===== src/rtl/hram_pkg.sv =====
// Shared types and the command/address builder for the HyperRAM transaction arbiter.
package hram_pkg;

  typedef enum logic [1:0] {
    RDREG = 2'd0,
    WRREG = 2'd1,
    RDMEM = 2'd2,
    WRMEM = 2'd3
  } txn_type_e;

  localparam int CA_RW = 47;
  localparam int CA_AS = 46;
  localparam int CA_BT = 45;

  // addr is a zero-extended word address; bits [15:3] of the CA word stay reserved.
  function automatic logic [47:0] build_ca(input logic write, input logic is_reg,
                                           input logic linear, input logic [31:0] addr);
    logic [47:0] ca;
    ca        = '0;
    ca[CA_RW] = ~write;
    ca[CA_AS] = is_reg;
    ca[CA_BT] = is_reg ? 1'b0 : linear;
    ca[44:16] = addr[31:3];
    ca[2:0]   = addr[2:0];
    return ca;
  endfunction

endpackage


===== src/rtl/hram_txn_arbiter_if.sv =====
// Requester and engine-side bundle of the HyperRAM transaction arbiter.
interface hram_txn_arbiter_if #(
  parameter int NREQ = 3,
  parameter int AW   = 32
);
  localparam int GW = (NREQ > 1) ? $clog2(NREQ) : 1;

  logic [NREQ-1:0]    req_valid;
  logic [NREQ-1:0]    req_ready;
  logic [NREQ-1:0]    req_write;
  logic [NREQ-1:0]    req_reg;
  logic [NREQ*AW-1:0] req_addr;
  logic [NREQ-1:0]    req_done;
  logic [NREQ-1:0]    req_err;
  logic [3:0]         eng_start;
  logic [3:0]         eng_end;
  logic [47:0]        casig;
  logic [GW-1:0]      grant_id;
  logic               busy;

  modport master (
    output req_valid, req_write, req_reg, req_addr, eng_end,
    input  req_ready, req_done, req_err, eng_start, casig, grant_id, busy
  );

  modport slave (
    input  req_valid, req_write, req_reg, req_addr, eng_end,
    output req_ready, req_done, req_err, eng_start, casig, grant_id, busy
  );
endinterface


===== src/rtl/hram_txn_arbiter_rr.sv =====
// Combinational round-robin pick: first requester above last_grant, wrapping modulo NREQ.
module rr_arbiter #(
  parameter int NREQ = 3,
  localparam int GW  = (NREQ > 1) ? $clog2(NREQ) : 1
) (
  input  logic [NREQ-1:0] req,
  input  logic [GW-1:0]   last_grant,
  output logic [NREQ-1:0] gnt,
  output logic [GW-1:0]   gnt_idx,
  output logic            gnt_any
);

  int            idx;
  logic [GW-1:0] sel;

  always_comb begin
    gnt     = '0;
    gnt_idx = '0;
    gnt_any = 1'b0;
    idx     = 0;
    sel     = '0;
    for (int k = 1; k <= NREQ; k++) begin
      idx = int'(last_grant) + k;
      if (idx >= NREQ) idx = idx - NREQ;
      sel = GW'(idx);
      if (!gnt_any && req[sel]) begin
        gnt_any  = 1'b1;
        gnt_idx  = sel;
        gnt[sel] = 1'b1;
      end
    end
  end

endmodule


===== src/rtl/hram_txn_arbiter.sv =====
// Round-robin front end for the four HyperRAM engines with CS# recovery gap.
// Define HRAM_ARB_WATCHDOG_EN to add the ISSUE watchdog, ABORT state and wd_fired port.
module hram_txn_arbiter
  import hram_pkg::*;
#(
  parameter int NREQ       = 3,
  parameter int AW         = 32,
  parameter int TRWR       = 4,
  parameter int MEM_LINEAR = 1,
  parameter int TIMEOUT    = 4096
) (
  input  logic              clk,
  input  logic              rst_n,
  hram_txn_arbiter_if.slave bus
`ifdef HRAM_ARB_WATCHDOG_EN
  ,
  output logic              wd_fired
`endif
);

  localparam int GW = (NREQ > 1) ? $clog2(NREQ) : 1;
  localparam int CW = (TRWR > 1) ? $clog2(TRWR + 1) : 1;

`ifdef HRAM_ARB_WATCHDOG_EN
  typedef enum logic [1:0] {IDLE, ISSUE, RECOVER, ABORT} state_e;
  localparam int WW = $clog2(TIMEOUT + 1);
`else
  typedef enum logic [1:0] {IDLE, ISSUE, RECOVER} state_e;
`endif

  state_e          state_q, state_d;
  txn_type_e       type_q, type_d;
  logic [GW-1:0]   grant_q, grant_d;
  logic [GW-1:0]   last_q, last_d;
  logic [47:0]     ca_q, ca_d;
  logic [CW-1:0]   cnt_q, cnt_d;
  logic [3:0]      start_q, start_d;
  logic [NREQ-1:0] done_q, done_d;

  logic [NREQ-1:0] arb_gnt;
  logic [GW-1:0]   arb_idx;
  logic            arb_any;
  logic [31:0]     addr_sel;

`ifdef HRAM_ARB_WATCHDOG_EN
  logic [WW-1:0]   wd_q;
  logic [NREQ-1:0] err_q, err_d;
  logic            wd_fired_q;
`endif

  rr_arbiter #(.NREQ(NREQ)) u_rr (
    .req       (bus.req_valid),
    .last_grant(last_q),
    .gnt       (arb_gnt),
    .gnt_idx   (arb_idx),
    .gnt_any   (arb_any)
  );

  always_comb begin
    addr_sel         = '0;
    addr_sel[AW-1:0] = bus.req_addr[arb_idx*AW +: AW];
  end

  always_comb begin
    state_d       = state_q;
    type_d        = type_q;
    grant_d       = grant_q;
    last_d        = last_q;
    ca_d          = ca_q;
    cnt_d         = cnt_q;
    start_d       = start_q;
    done_d        = '0;
    bus.req_ready = '0;
`ifdef HRAM_ARB_WATCHDOG_EN
    err_d         = '0;
`endif
    case (state_q)
      IDLE: begin
        bus.req_ready = arb_gnt;
        // ready is the arbiter grant, so any grant is a completed handshake
        if (arb_any) begin
          type_d  = txn_type_e'({~bus.req_reg[arb_idx], bus.req_write[arb_idx]});
          grant_d = arb_idx;
          last_d  = arb_idx;
          ca_d    = build_ca(bus.req_write[arb_idx], bus.req_reg[arb_idx],
                             (MEM_LINEAR != 0), addr_sel);
          start_d = 4'b0001 << type_d;
          state_d = ISSUE;
        end
      end
      ISSUE: begin
        if (bus.eng_end[type_q]) begin
          start_d = '0;
          done_d  = NREQ'(1) << grant_q;
          if (TRWR == 0) begin
            state_d = IDLE;
          end else begin
            state_d = RECOVER;
            cnt_d   = CW'(TRWR);
          end
        end
`ifdef HRAM_ARB_WATCHDOG_EN
        else if (wd_q == WW'(TIMEOUT - 1)) begin
          start_d = '0;
          err_d   = NREQ'(1) << grant_q;
          state_d = ABORT;
        end
`endif
      end
      RECOVER: begin
        if (cnt_q <= CW'(1)) state_d = IDLE;
        else                 cnt_d   = cnt_q - CW'(1);
      end
`ifdef HRAM_ARB_WATCHDOG_EN
      ABORT: begin
        if (TRWR == 0) begin
          state_d = IDLE;
        end else begin
          state_d = RECOVER;
          cnt_d   = CW'(TRWR);
        end
      end
`endif
      default: state_d = IDLE;
    endcase
  end

  // State register: casig and grant_id are cleared by reset, so data is reset too
  always_ff @(posedge clk or negedge rst_n) begin
    if (!rst_n) begin
      state_q <= IDLE;
      type_q  <= RDREG;
      grant_q <= '0;
      last_q  <= GW'(NREQ - 1);
      ca_q    <= '0;
      cnt_q   <= '0;
      start_q <= '0;
      done_q  <= '0;
    end else begin
      state_q <= state_d;
      type_q  <= type_d;
      grant_q <= grant_d;
      last_q  <= last_d;
      ca_q    <= ca_d;
      cnt_q   <= cnt_d;
      start_q <= start_d;
      done_q  <= done_d;
    end
  end

`ifdef HRAM_ARB_WATCHDOG_EN
  always_ff @(posedge clk or negedge rst_n) begin
    if (!rst_n) begin
      wd_q       <= '0;
      err_q      <= '0;
      wd_fired_q <= 1'b0;
    end else begin
      wd_q  <= (state_q == ISSUE) ? wd_q + WW'(1) : '0;
      err_q <= err_d;
      if (state_d == ABORT) wd_fired_q <= 1'b1;
    end
  end

  assign bus.req_err = err_q;
  assign wd_fired    = wd_fired_q;
`else
  assign bus.req_err = '0;
`endif

  assign bus.eng_start = start_q;
  assign bus.req_done  = done_q;
  assign bus.casig     = ca_q;
  assign bus.grant_id  = grant_q;
  assign bus.busy      = (state_q != IDLE);

endmodule


===== src/flat_wrapper.sv =====
// flat-port wrapper written by rule: the top's interface ports become plain ports
module hram_txn_arbiter_flat import hram_pkg::*;
#(
  parameter int NREQ       = 3,
  parameter int AW         = 32,
  parameter int TRWR       = 4,
  parameter int MEM_LINEAR = 1,
  parameter int TIMEOUT    = 4096
)
  (clk, rst_n, bus_req_valid, bus_req_write, bus_req_reg, bus_req_addr, bus_eng_end, bus_req_ready, bus_req_done, bus_req_err, bus_eng_start, bus_casig, bus_grant_id, bus_busy);
  hram_txn_arbiter_if #(.NREQ(NREQ), .AW(AW)) bus_i ();
  input  logic clk;
  input  logic rst_n;
  input wire logic [$bits(bus_i.req_valid)-1:0] bus_req_valid;
  input wire logic [$bits(bus_i.req_write)-1:0] bus_req_write;
  input wire logic [$bits(bus_i.req_reg)-1:0] bus_req_reg;
  input wire logic [$bits(bus_i.req_addr)-1:0] bus_req_addr;
  input wire logic [$bits(bus_i.eng_end)-1:0] bus_eng_end;
  output wire logic [$bits(bus_i.req_ready)-1:0] bus_req_ready;
  output wire logic [$bits(bus_i.req_done)-1:0] bus_req_done;
  output wire logic [$bits(bus_i.req_err)-1:0] bus_req_err;
  output wire logic [$bits(bus_i.eng_start)-1:0] bus_eng_start;
  output wire logic [$bits(bus_i.casig)-1:0] bus_casig;
  output wire logic [$bits(bus_i.grant_id)-1:0] bus_grant_id;
  output wire logic [$bits(bus_i.busy)-1:0] bus_busy;
  assign bus_i.req_valid = bus_req_valid;
  assign bus_i.req_write = bus_req_write;
  assign bus_i.req_reg = bus_req_reg;
  assign bus_i.req_addr = bus_req_addr;
  assign bus_i.eng_end = bus_eng_end;
  assign bus_req_ready = bus_i.req_ready;
  assign bus_req_done = bus_i.req_done;
  assign bus_req_err = bus_i.req_err;
  assign bus_eng_start = bus_i.eng_start;
  assign bus_casig = bus_i.casig;
  assign bus_grant_id = bus_i.grant_id;
  assign bus_busy = bus_i.busy;
  hram_txn_arbiter #(.NREQ(NREQ), .AW(AW), .TRWR(TRWR), .MEM_LINEAR(MEM_LINEAR), .TIMEOUT(TIMEOUT)) u_core (.clk(clk), .rst_n(rst_n), .bus(bus_i));
endmodule

===== config.mk =====
export PLATFORM = ihp-sg13g2
export DESIGN_NAME = hram_txn_arbiter_flat
export DESIGN_NICKNAME = d
export VERILOG_FILES = /design/src/rtl/hram_pkg.sv /design/src/rtl/hram_txn_arbiter_if.sv /design/src/rtl/hram_txn_arbiter_rr.sv /design/src/rtl/hram_txn_arbiter.sv /design/src/flat_wrapper.sv
export SDC_FILE = /design/constraint.sdc
export NUM_CORES = 1
export LEC_CHECK = 0
export BUFFER_PORTS_ARGS = -buffer_cell sg13g2_buf_2
export CORE_UTILIZATION = 47
export CTS_CLUSTER_DIAMETER = 150
export DETAILED_ROUTE_END_ITERATION = 16
export GPL_ROUTABILITY_DRIVEN = 0
export PLACE_DENSITY = 0.83
export REMOVE_ABC_BUFFERS = 1
export SETUP_SLACK_MARGIN = 0.05
export SYNTH_ARGS = -nofsm -noshare
export SYNTH_HDL_FRONTEND = slang
export SYNTH_HIERARCHICAL = 1
export SYNTH_SLANG_ARGS = --single-unit

===== constraint.sdc =====
create_clock -name clk -period 2.2 [get_ports clk]
set_clock_uncertainty 0.2 [all_clocks]
set_input_delay 0.44 -clock clk [delete_from_list [all_inputs] [get_ports clk]]
set_output_delay 0.44 -clock clk [all_outputs]
set_load 0.02 [all_outputs]

==> results of run 1 <==
==> power by group <==
part | internal [mW] | total (mW) | switching (mW)
logic | 0.657 | 1.57 | 0.910
registers | 1.82 | 1.97 | 0.145
clock network | 0.158 | 0.356 | 0.198
==> worst register-to-register path: stages, from the launching register on <==
cell and delay (ps):
dfrbpq_1 240, nor2b_1 100, a221oi_1 180, buf_1 210, buf_1 140, mux2_1 180, a22oi_1 130, nand3_1 130
o21ai_1 60
==> cells in the final DEF (no fill, tap or decap) <==
master,count
a22oi_1,34
buf_2,163
buf_1,37
nand2_2,1
and3_1,1
mux4_1,1
nor2_2,1
dfrbpq_1,51
or3_2,1
mux2_1,36
or2_1,1
buf_8,1
nand3_1,4
a21oi_1,5
o21ai_1,48
tielo,16
nand2_1,41
and2_1,7
nand2b_1,2
nor2b_1,7
nor2_1,3
inv_1,15
nor3_1,3
buf_4,9
a21o_1,2
nor2b_2,2
a221oi_1,1
or4_1,1
==> sequential cells by signal, indices dropped and copies added (netlist names) <==
register / flops
u_core/bus.grant_id: 2
u_core/cnt_q: 3
u_core/state_q: 2
u_core/type_q: 1
u_core/bus.casig: 35
u_core/bus.eng_start: 4
u_core/last_q: 1
u_core/bus.req_done: 3
==> metal layers <==
metal	track usage	part of all wire	vias up
Metal1	-	-	1456
Metal3	0.140	0.44	59
Metal2	0.228	0.54	1213
Metal4	0.00168	0.022	0
Metal5	0	0	-
==> how the worst min path moves through the flow <==
| stage | end | depth (start not counted) | slack [ps] | startpoint |
|---|---|---|---|---|
| after global routing | u_core/bus.casig[29]$_DFFE_PN0P_ | 2 | 100 | u_core/bus.casig[29]$_DFFE_PN0P_ |
| after detailed placement | u_core/bus.casig[39]$_DFFE_PN0P_ | 2 | 80 | u_core/bus.casig[39]$_DFFE_PN0P_ |
| final | u_core/bus.casig[42]$_DFFE_PN0P_ | 2 | 90 | u_core/bus.casig[42]$_DFFE_PN0P_ |
| after floorplan | u_core/type_q[0]$_DFFE_PN0P_ | 2 | 80 | u_core/type_q[0]$_DFFE_PN0P_ |
| after CTS | u_core/bus.casig[26]$_DFFE_PN0P_ | 2 | 90 | u_core/bus.casig[26]$_DFFE_PN0P_ |
| after global placement | u_core/bus.casig[30]$_DFFE_PN0P_ | 2 | 70 | u_core/bus.casig[30]$_DFFE_PN0P_ |
==> kinds of logic (layout without fill, tap and decap cells) <==
| logic type | after synthesis | after routing |
|---|---|---|
| multiplexers | 37 | 37 |
| AO/OA/AOI/OAI | 90 | 90 |
| AND/OR/NAND/NOR | 75 | 75 |
| buffers and inverters | 52 | 225 |
| flip-flops | 51 | 51 |
| other | 1 | 16 |
==> cell type report <==
cell class | count | area [um2]
sequential | 51 | 2500
clock buffer | 9 | 131
timing repair buffer | 201 | 1770
tie | 16 | 116
clock inverter | 5 | 27.2
inverter | 10 | 54.4
fill | 554 | 3780
multi-input combinational | 202 | 2210
==> per-stage QoR <==
stage | instances | hold WS (ps) | setup slack, ps
after floorplan | 279 | 80.8 | -1900
after detailed placement | 480 | 78.2 | 231
after global routing | 494 | 102 | 277
after global placement | 480 | 72.6 | 310
final | 494 | 90.3 | 336
after CTS | 494 | 92.3 | 335
==> PnR_summary.wiki, run 1 <==
{| class="wikitable"
! Metric !! Value
|-
| Cell with the largest stage delay on the worst path || buf_1
|-
| Share of the synthesized area in the top cell type || 0.488
|-
| R2r endpoint || u_core/bus.eng_start[2]$_DFFE_PN0P_
|-
| TritonCTS clock tree || done
|-
| Power, Total || slightly below 4 mW
|-
| Actual transition at the worst max-transition pin || 240 ps
|-
| Fraction of final layout cells sized beyond drive strength 1 || 0.360
|-
| Worst VDD drop || roughly 0.011 V
|-
| Critical path start-end classification || input port to output pin
|-
| First-pass iteration count of the detailed router || 4
|-
| Die area || roughly 20000 um2
|-
| Worst path depth || 6
|-
| R2r worst-path depth || 8
|-
| Max-fanout violation count || 0
|-
| Input/output buffers || 158
|-
| Endpoint of the most critical setup path || bus_req_ready[1]
|-
| Number of resized instances in the post-cts repair step || 0
|-
| Post-route minimum period || 1860 ps
|-
| HPWL after detailed placement || ~11000 um
|-
| Reg-to-reg critical path startpoint || u_core/bus.grant_id[0]$_DFFE_PN0P_
|-
| Post-Synthesis Mean Instance Area || 16.7 um2
|-
| Leakage component of the power || approximately 280 nW
|-
| Simple-gate share of the synthesized area || 0.122
|-
| Detailed-routed wire length on Metal3 || around 5700 um
|-
| Number of max-capacitance violations reported || 0
|-
| Multiplexer share of the synthesized area || 0.135
|-
| Clock tree root buffer cell || buf_4
|-
| Via count of the first global-routing pass || ~2800
|-
| Post-Route WL || about 13000 um
|-
| CTS clock-pin slew for the worst setup and hold paths || ~40 ps
|-
| Status || finished clean
|-
| Tap cell count || 0
|-
| Max H-tree Level || 3
|-
| Routed length on Metal2 || between 7000 and 8000 um
|-
| Worst setup slack for register-to-register paths || 510 ps
|-
| CP endpoint kind || output pin
|-
| Worst path required time || roughly 1600 ps
|-
| Number of buffers on the longest clock path || 2
|-
| Cell area after layout || between 6000 and 7000 um2
|-
| Width of the die || approximately 140 um
|-
| Utilization after layout || 0.643
|-
| Cell with the most instances on the worst path || buf_2
|-
| Average wire per standard cell || approximately 26 um
|-
| Startpoint kind of the worst setup timing path || input port
|-
| Worst-path fanout max || 8
|-
| Dominant combinational cell family by area after synthesis || compound AO/OA/AOI/OAI gates
|-
| Most instantiated flip-flop cell in the synthesis netlist || dfrbpq_1
|-
| Post-cts hold buffer count || 0
|-
| Gate count of the mapped netlist || 306
|-
| Delay-heaviest family, CP || buffers and inverters
|-
| Worst min-delay path category || register to register
|-
| Final Setup Violations || 0
|-
| Seq cells post-synth || 51
|-
| Timing startpoint of the critical path || bus_req_valid[2]
|-
| Diodes inserted || 0
|-
| Initial detailed-routing violation count || between 150 and 200
|-
| Pin count of the biggest net entering global routing || 9
|-
| Std cell rows || 27
|-
| Synthesis-to-layout area growth || 32.8%
|-
| Worst stage delay on the critical path || approximately 210 ps
|-
| Number of nets in the finished design || approximately 600
|-
| Die Ht || approximately 140 um
|-
| Largest cells by area after synthesis || dfrbpq_1, mux2_1, o21ai_1, a22oi_1, nand2_1
|-
| Number of nets with antenna violations after detailed routing || 0
|-
| Number of different library cells in the post-synthesis netlist || 28
|-
| Boundary Pins || 175
|-
| Post-DR vias/cell || ~5.5
|-
| Post-DP Area || 6650 um2
|-
| Metal4 WL post-DR || 284 um
|-
| Count of buffers added by post-CTS timing repair for setup || 0
|-
| Effective utilization at floorplan || 0.484
|-
| Max-slew violation count || 0
|-
| Core Area || roughly 11000 um2
|-
| Number of clock sinks || 51
|-
| Compound-cell area share of the yosys netlist || 0.174
|-
| Via count || 2728
|-
| Setup repair after global routing missed its margin || no
|-
| Overall Global Routing Usage || 0.0897
|-
| Global-route wire length before repair || approximately 19000 um
|-
| Peak clock frequency supported by timing || ~540 MHz
|-
| Share of the clock period used by the worst path || 0.847
|-
| Sum of overflow across all layers after global routing || 0
|-
| Total negative slack for setup checks || 0 ps
|-
| Post-synthesis xor/xnor area fraction || 0
|-
| Most instantiated library cell after synthesis || dfrbpq_1
|-
| Register area share after synthesis || 0.488
|-
| Remaining routing DRC violations || 0
|-
| Crit path cell chain || buf_2, or2_1, a221oi_1, buf_1, and2_1, buf_2
|-
| YS warnings || 5
|-
| Count of buffer and inverter cells on the critical path || 3
|-
| Final hold violations || 0
|-
| Post-Syn Area || between 5000 and 6000 um2
|-
| Pwr Density || 572 nW/um2
|-
| Cell accounting for the most synthesized area || dfrbpq_1
|-
| CTS Buf Count || 9
|-
| Number of antenna violations at the first check in global routing || 0
|-
| Worst Path Arrival || between 1000 and 1500 ps
|-
| Source-to-sink clock delay at the later pin of the worst-skew pair || 230 ps
|-
| Post-synth top cells || dfrbpq_1, o21ai_1, nand2_1
|-
| Slew headroom || 0.904
|}
(Power assumes the default switching activity.)
==> inputs of run 2 (changes only) <==
==> constraint.sdc (replaced) <==
create_clock -name clk -period 1.75 [get_ports clk]
set_clock_uncertainty 0.2 [all_clocks]
set_input_delay 0.35 -clock clk [delete_from_list [all_inputs] [get_ports clk]]
set_output_delay 0.35 -clock clk [all_outputs]
set_load 0.02 [all_outputs]
==> run 2 against run 1 <==
Against the previous run:
- sequential share of layout area decreased by 0.74 points
- setup slack got worse by 230 ps
- clock power rose by 29%
- combinational power is 31% higher
- critical path depth unchanged
- die area unchanged
- count of clock-buffer cells in the layout unchanged
- non-clock buffer count grew 9
- critical path type unchanged
==> PnR_summary.wiki, run 2 (same netlist as run 1, synthesis figures left out) <==
{| class="wikitable"
! Metric !! Value
|-
| Number of antenna violations at the first check in global routing || 0 (unchanged)
|-
| Post-route minimum period || 1640 ps
|-
| Most frequent standard cell in the layout excluding fill and tap cells || buf_2
|-
| Post-cts hold buffer count || 0 (unchanged)
|-
| Clock tree root buffer cell || buf_4
|-
| Die Ht || 139 um (unchanged)
|-
| Final Setup Violations || 0 (unchanged)
|-
| Max H-tree Level || 3 (unchanged)
|-
| Worst min-delay path category || register to register
|-
| Critical path start-end classification || input port to output pin
|-
| Post-Route WL || 13700 um (+5.0%)
|-
| Tap cell count || 0 (unchanged)
|-
| Worst-path fanout max || 4 (-4)
|-
| Post-DR vias/cell || 5.53 (about the same)
|-
| Synthesis-to-layout area growth || 35.7%
|-
| Std cell rows || 27 (unchanged)
|-
| Part of the power in registers || 0.498 (-0.008)
|-
| HPWL after detailed placement || 11400 um (+2.6%)
|-
| Actual transition at the worst max-transition pin || 234 ps (-6.20 ps)
|-
| Worst VDD drop || 0.00717 V (-35%)
|-
| Effective utilization at floorplan || 0.484 (unchanged)
|-
| Die area || 19400 um2 (unchanged)
|-
| Worst Path Arrival || 1090 ps (-130 ps)
|-
| Pwr Density || 718 nW/um2 (+25%)
|-
| Cell count after placement || 486 (+1.3%)
|-
| Pin count of the biggest net entering global routing || 9 (unchanged)
|-
| Input/output buffers || 158 (unchanged)
|-
| Final cell count without fillers || 503 (+1.8%)
|-
| Startpoint kind of the worst setup timing path || input port
|-
| Average wire per standard cell || 27.2 um (+3.1%)
|-
| Cell internal power dissipation || 3.38 mW (+28%)
|-
| Clock power share || 0.092 (about the same)
|-
| CTS Buf Count || 9 (unchanged)
|-
| Via count || 2780 (+1.9%)
|-
| Number of max-capacitance violations reported || 0 (unchanged)
|-
| Number of clock sinks || 51 (unchanged)
|-
| First-pass iteration count of the detailed router || 4 (unchanged)
|-
| Max-slew violation count || 0 (unchanged)
|-
| Boundary Pins || 175 (unchanged)
|-
| Slew headroom || 0.907 (+0.00247)
|-
| Peak clock frequency supported by timing || approximately 600 MHz
|-
| Worst setup slack for register-to-register paths || 130 ps (-380 ps)
|-
| Sum of overflow across all layers after global routing || 0 (unchanged)
|-
| Leakage component of the power || 273 nW (-1.8%)
|-
| Worst path required time || 1200 ps (-360 ps)
|-
| Number of buffers on the longest clock path || 2 (unchanged)
|-
| Final-layout fill cell count || 537 (-3.1%)
|-
| Switching part of the total || 0.322 (about the same)
|-
| Initial detailed-routing violation count || 130 (-25%)
|-
| Power, Total || 4.99 mW (+28%)
|-
| TritonCTS clock tree || done
|-
| Global-route wire length before repair || 20200 um (+3.5%)
|-
| CTS clock-pin slew for the worst setup and hold paths || 50 ps (about the same)
|-
| Switching component of the power || 1.61 mW (+28%)
|-
| Setup repair after global routing missed its margin || no
|-
| Max-fanout violation count || 0 (unchanged)
|-
| Final hold violations || 0 (unchanged)
|-
| CP endpoint kind || output pin
|-
| Share of the clock period used by the worst path || 0.937
|-
| Most used cells in the layout excluding fill and tap cells || buf_2, dfrbpq_1, o21ai_1
|-
| Overall Global Routing Usage || 0.0937 (+0.00400)
|-
| Fraction of final layout cells sized beyond drive strength 1 || 0.380 (+0.0194)
|-
| Diodes inserted || 0 (unchanged)
|-
| Status || finished clean
|-
| Number of nets with antenna violations after detailed routing || 0 (unchanged)
|-
| Number of nets in the finished design || 611 (+1.5%)
|-
| Width of the die || 139 um (unchanged)
|-
| Core Area || 10600 um2 (unchanged)
|-
| Via count of the first global-routing pass || 2917 (+2.4%)
|-
| Source-to-sink clock delay at the later pin of the worst-skew pair || 240 ps (about the same)
|-
| Share of power burned in combinational logic || 0.410 (+0.007)
|-
| Largest register FFs || 35 (unchanged)
|-
| Remaining routing DRC violations || 0 (unchanged)
|}
-- run 2: cell count changes in the layout (fill, tap and decap cells not counted), moves of 2 or more --
cell   delta
buf_4     +5
buf_2     +4
buf_1     -2
buf_8     +2
-- run 2: cell type report --
| type | count | area [um2] | share of cell area |
|---|---|---|---|
| clock buffer | 9 | 131 | 0.0188 |
| clock inverter | 5 | 27.2 | 0.00392 |
| inverter | 10 | 56.2 | 0.00809 |
| timing repair buffer | 210 | 1910 | 0.275 |
| tie | 16 | 116 | 0.0167 |
| multi-input combinational | 202 | 2210 | 0.318 |
| sequential | 51 | 2500 | 0.360 |
-- run 2: path summary, 6_finish.rpt --
check | cells after the start | end | start
setup / recovery | 6 | bus_req_ready[1] | bus_req_valid[2]
hold / removal | 2 | u_core/bus.casig[28]$_DFFE_PN0P_ | u_core/bus.casig[28]$_DFFE_PN0P_
setup reg to reg | 9 | u_core/bus.eng_start[2]$_DFFE_PN0P_ | u_core/last_q[1]$_DFFE_PN1P_
hold reg to reg | 2 | u_core/bus.casig[28]$_DFFE_PN0P_ | u_core/bus.casig[28]$_DFFE_PN0P_
max in group asynchronous | 3 | u_core/bus.casig[27]$_DFFE_PN0P_ | rst_n
min in group asynchronous | 2 | u_core/bus.casig[40]$_DFFE_PN0P_ | rst_n
-- run 2: layer usage --
layer	vias to the layer above	GRT usage	routed length, um
Metal5	-	0	0
Metal4	0	0	293
Metal3	62	0.142	5830
Metal2	1241	0.245	7560
Metal1	1477	-	-
-- run 2: worst max-delay path: stages --
cell and delay [ps]:
buf_2 70, or2_1 110, a221oi_1 210, buf_4 160, and2_1 80, buf_2 100
-- run 2: power groups by stage --
stage	Sequential [mW]	Combinational [mW]	Clock (mW)
after CTS	2.49	2.04	0.473
final	2.48	2.05	0.458
after floorplan	2.72	0.964	0
after detailed placement	2.51	2.02	0
after global routing	2.52	2.24	0.522
after global placement	2.49	1.97	0
-- run 2: timing repair --
item / 4_1_cts / 5_1_grt
setup endpoints to repair: 1 / 21
setup buffers: 1 / 2
gates cloned: 0 / 0
gates resized for setup: 1 / 2
pin swaps: 0 / 2
-- run 2: stage by stage --
stage | utilization | hold WS, ps | instance area, um2 | setup TNS (ps) | setup WS (ps)
detailed placement | 0.638 | 75.7 | 6760 | -43.2 | -21.7
global route | 0.657 | 106 | 6950 | 0 | 51.8
global placement | 0.638 | 71.1 | 6760 | 0 | 35.8
finish | 0.657 | 89.5 | 6950 | 0 | 110
CTS | 0.655 | 89.8 | 6930 | 0 | 77.3
floorplan | - | 80.8 | 4880 | -85120 | -2260
==> inputs of run 3 (changes only) <==
--- a/config.mk
+++ b/config.mk
@@ -6,8 +6,11 @@
 export NUM_CORES = 1
 export LEC_CHECK = 0
 export BUFFER_PORTS_ARGS = -buffer_cell sg13g2_buf_2
-export CORE_UTILIZATION = 47
+export CELL_PAD_IN_SITES_DETAIL_PLACEMENT = 2
+export CELL_PAD_IN_SITES_GLOBAL_PLACEMENT = 2
+export CORE_UTILIZATION = 28
 export CTS_CLUSTER_DIAMETER = 150
+export CTS_CLUSTER_SIZE = 7
 export DETAILED_ROUTE_END_ITERATION = 16
 export GPL_ROUTABILITY_DRIVEN = 0
 export PLACE_DENSITY = 0.83
==> run 3 against run 2 <==
Against the previous run:
- count of clock-buffer cells in the layout is the same
- combinational power up 7%
- die area up 49%
- worst hold slack worse by 1.9 ps
- sequential share of layout area shrank 0.64 points
- critical endpoint unchanged
- register-to-register slack improved by 40 ps
- sequential power barely moved
==> PnR_summary.wiki, run 3 (same netlist as run 1, synthesis figures left out) <==
{| class="wikitable"
! Metric !! Value
|-
| Worst Path Arrival || 1090 ps (about the same)
|-
| CP endpoint kind || output pin
|-
| Number of antenna violations at the first check in global routing || 0 (unchanged)
|-
| Max-slew violation count || 0 (unchanged)
|-
| Synthesis-to-layout area growth || 38.1%
|-
| Source-to-sink clock delay at the later pin of the worst-skew pair || 230 ps (about the same)
|-
| CTS Buf Count || 9 (unchanged)
|-
| Die area || 29000 um2 (+49%)
|-
| Critical path start-end classification || register to output pin
|-
| Worst-path fanout max || 8 (+4)
|-
| Number of nets in the finished design || 613 (+0.33%)
|-
| Post-DR vias/cell || 5.56 (+0.61%)
|-
| HPWL after detailed placement || 13600 um (+19%)
|-
| Worst min-delay path category || register to register
|-
| Actual transition at the worst max-transition pin || 214 ps (-19.6 ps)
|-
| Startpoint kind of the worst setup timing path || register
|-
| Leakage component of the power || 702 nW (+160%)
|-
| Status || finished clean
|-
| Number of max-capacitance violations reported || 0 (unchanged)
|-
| Post-route minimum period || 1640 ps (-1.24 ps)
|-
| Effective utilization at floorplan || 0.287 (-0.197)
|-
| Utilization after layout || 0.397 (-0.260)
|-
| Peak clock frequency supported by timing || 610 MHz (about the same)
|-
| Pwr Density || 728 nW/um2 (+1.4%)
|-
| Max-fanout violation count || 0 (unchanged)
|-
| Most used cells in the layout excluding fill and tap cells || buf_2, dfrbpq_1, o21ai_1
|-
| Core Area || 17800 um2 (+69%)
|-
| Slew headroom || 0.915 (+0.00780)
|-
| Remaining routing DRC violations || 0 (unchanged)
|-
| Worst path required time || 1200 ps (about the same)
|-
| Worst VDD drop || 0.00863 V (+20%)
|-
| Largest register FFs || 35 (unchanged)
|-
| Share of the clock period used by the worst path || 0.936 (about the same)
|-
| Input/output buffers || 158 (unchanged)
|-
| Most frequent standard cell in the layout excluding fill and tap cells || buf_2
|-
| Std cell rows || 35 (+30%)
|-
| Pin count of the biggest net entering global routing || 9 (unchanged)
|-
| Worst setup slack for register-to-register paths || 170 ps (+40 ps)
|-
| Clock tree root buffer cell || buf_4
|-
| Average wire per standard cell || 31.8 um (+17%)
|-
| Number of nets with antenna violations after detailed routing || 0 (unchanged)
|-
| Post-cts hold buffer count || 0 (unchanged)
|-
| Initial detailed-routing violation count || 96 (-26%)
|-
| Sum of overflow across all layers after global routing || 0 (unchanged)
|-
| Max H-tree Level || 3 (unchanged)
|-
| Fraction of final layout cells sized beyond drive strength 1 || 0.390 (+0.0104)
|-
| CTS clock-pin slew for the worst setup and hold paths || 50 ps (about the same)
|-
| Power, Total || 5.15 mW (+3.2%)
|-
| Boundary Pins || 175 (unchanged)
|-
| TritonCTS clock tree || done
|-
| Via count || 2808 (+1.0%)
|-
| First-pass iteration count of the detailed router || 4 (unchanged)
|-
| Cell count after placement || 487 (+0.21%)
|-
| Number of clock sinks || 51 (unchanged)
|-
| Final Setup Violations || 0 (unchanged)
|-
| Final hold violations || 0 (unchanged)
|-
| Global-route wire length before repair || 23900 um (+18%)
|-
| Post-Route Hold Slack || 87.6 ps (-1.85 ps)
|-
| Diodes inserted || 0 (unchanged)
|-
| Final cell count without fillers || 505 (+0.40%)
|-
| Overall Global Routing Usage || 0.0738 (-0.0199)
|-
| Width of the die || 170 um (+22%)
|-
| Setup repair after global routing missed its margin || yes
|-
| Die Ht || 170 um (+22%)
|-
| Tap cell count || 0 (unchanged)
|-
| Final-layout fill cell count || 1231 (+130%)
|-
| Via count of the first global-routing pass || 3194 (+9.5%)
|-
| Number of buffers on the longest clock path || 2 (unchanged)
|-
| Post-Route WL || 16100 um (+17%)
|}
[run 3: changes by cell type in the layout (fill, tap and decap cells not counted)]
cell / delta
and2_2: +2
buf_1: -2
buf_4: -3
and2_1: -2
buf_8: +8
buf_2: -1
[run 3: through the flow]
stage	TNS [ps]	worst slack, ps	instance area [um2]
3_5_place_dp	-536	-59.8	6850
3_3_place_gp	-88.8	-13.6	6850
5_1_grt	0	25.8	7080
6_report	0	111	7080
2_1_floorplan	-85120	-2260	4880
4_1_cts	0	56.3	7010
[run 3: per-layer routing]
metal | GRT usage | up-vias | wire [um]
Metal1 | - | 1479 | -
Metal5 | 0 | - | 0
Metal2 | 0.184 | 1315 | 8830
Metal3 | 0.118 | 14 | 7210
Metal4 | 0 | 0 | 38
[run 3: critical path, stage by stage, from the launching register on]
cell and delay (ps):
dfrbpq_2 220, nor2b_1 80, a221oi_1 160, buf_2 120, buf_8 90, and2_1 100, buf_8 80
[run 3: what timing repair did]
action | 4_1_cts | 5_1_grt
pin swaps | 1 | 2
setup endpoints to repair | 2 | 13
gates resized for setup | 1 | 5
hold endpoints to repair | 0 | 0
setup buffers | 0 | 4
[run 3: worst paths after layout]
kind	startpoint	to	depth (start not counted)
max	u_core/bus.grant_id[0]$_DFFE_PN0P_	bus_req_ready[1]	6
min	u_core/bus.casig[32]$_DFFE_PN0P_	u_core/bus.casig[32]$_DFFE_PN0P_	2
max reg2reg	u_core/bus.grant_id[0]$_DFFE_PN0P_	u_core/bus.casig[17]$_DFFE_PN0P_	9
min reg2reg	u_core/bus.casig[32]$_DFFE_PN0P_	u_core/bus.casig[32]$_DFFE_PN0P_	2
max in group asynchronous	rst_n	u_core/bus.casig[36]$_DFFE_PN0P_	3
min in group asynchronous	rst_n	u_core/bus.grant_id[1]$_DFFE_PN0P_	1
[run 3: power breakdown]
part | internal (mW) | switching [mW]
Combinational | 0.974 | 1.21
Clock | 0.199 | 0.270
Sequential | 2.29 | 0.197
[run 3: cell type report]
cell class | instances | area [um2] | area share
sequential | 51 | 2500 | 0.353
clock buffer | 9 | 131 | 0.0185
inverter | 10 | 56.2 | 0.00795
multi-input combinational | 202 | 2210 | 0.313
timing repair buffer | 212 | 2030 | 0.287
clock inverter | 5 | 27.2 | 0.00385
tie | 16 | 116 | 0.0164
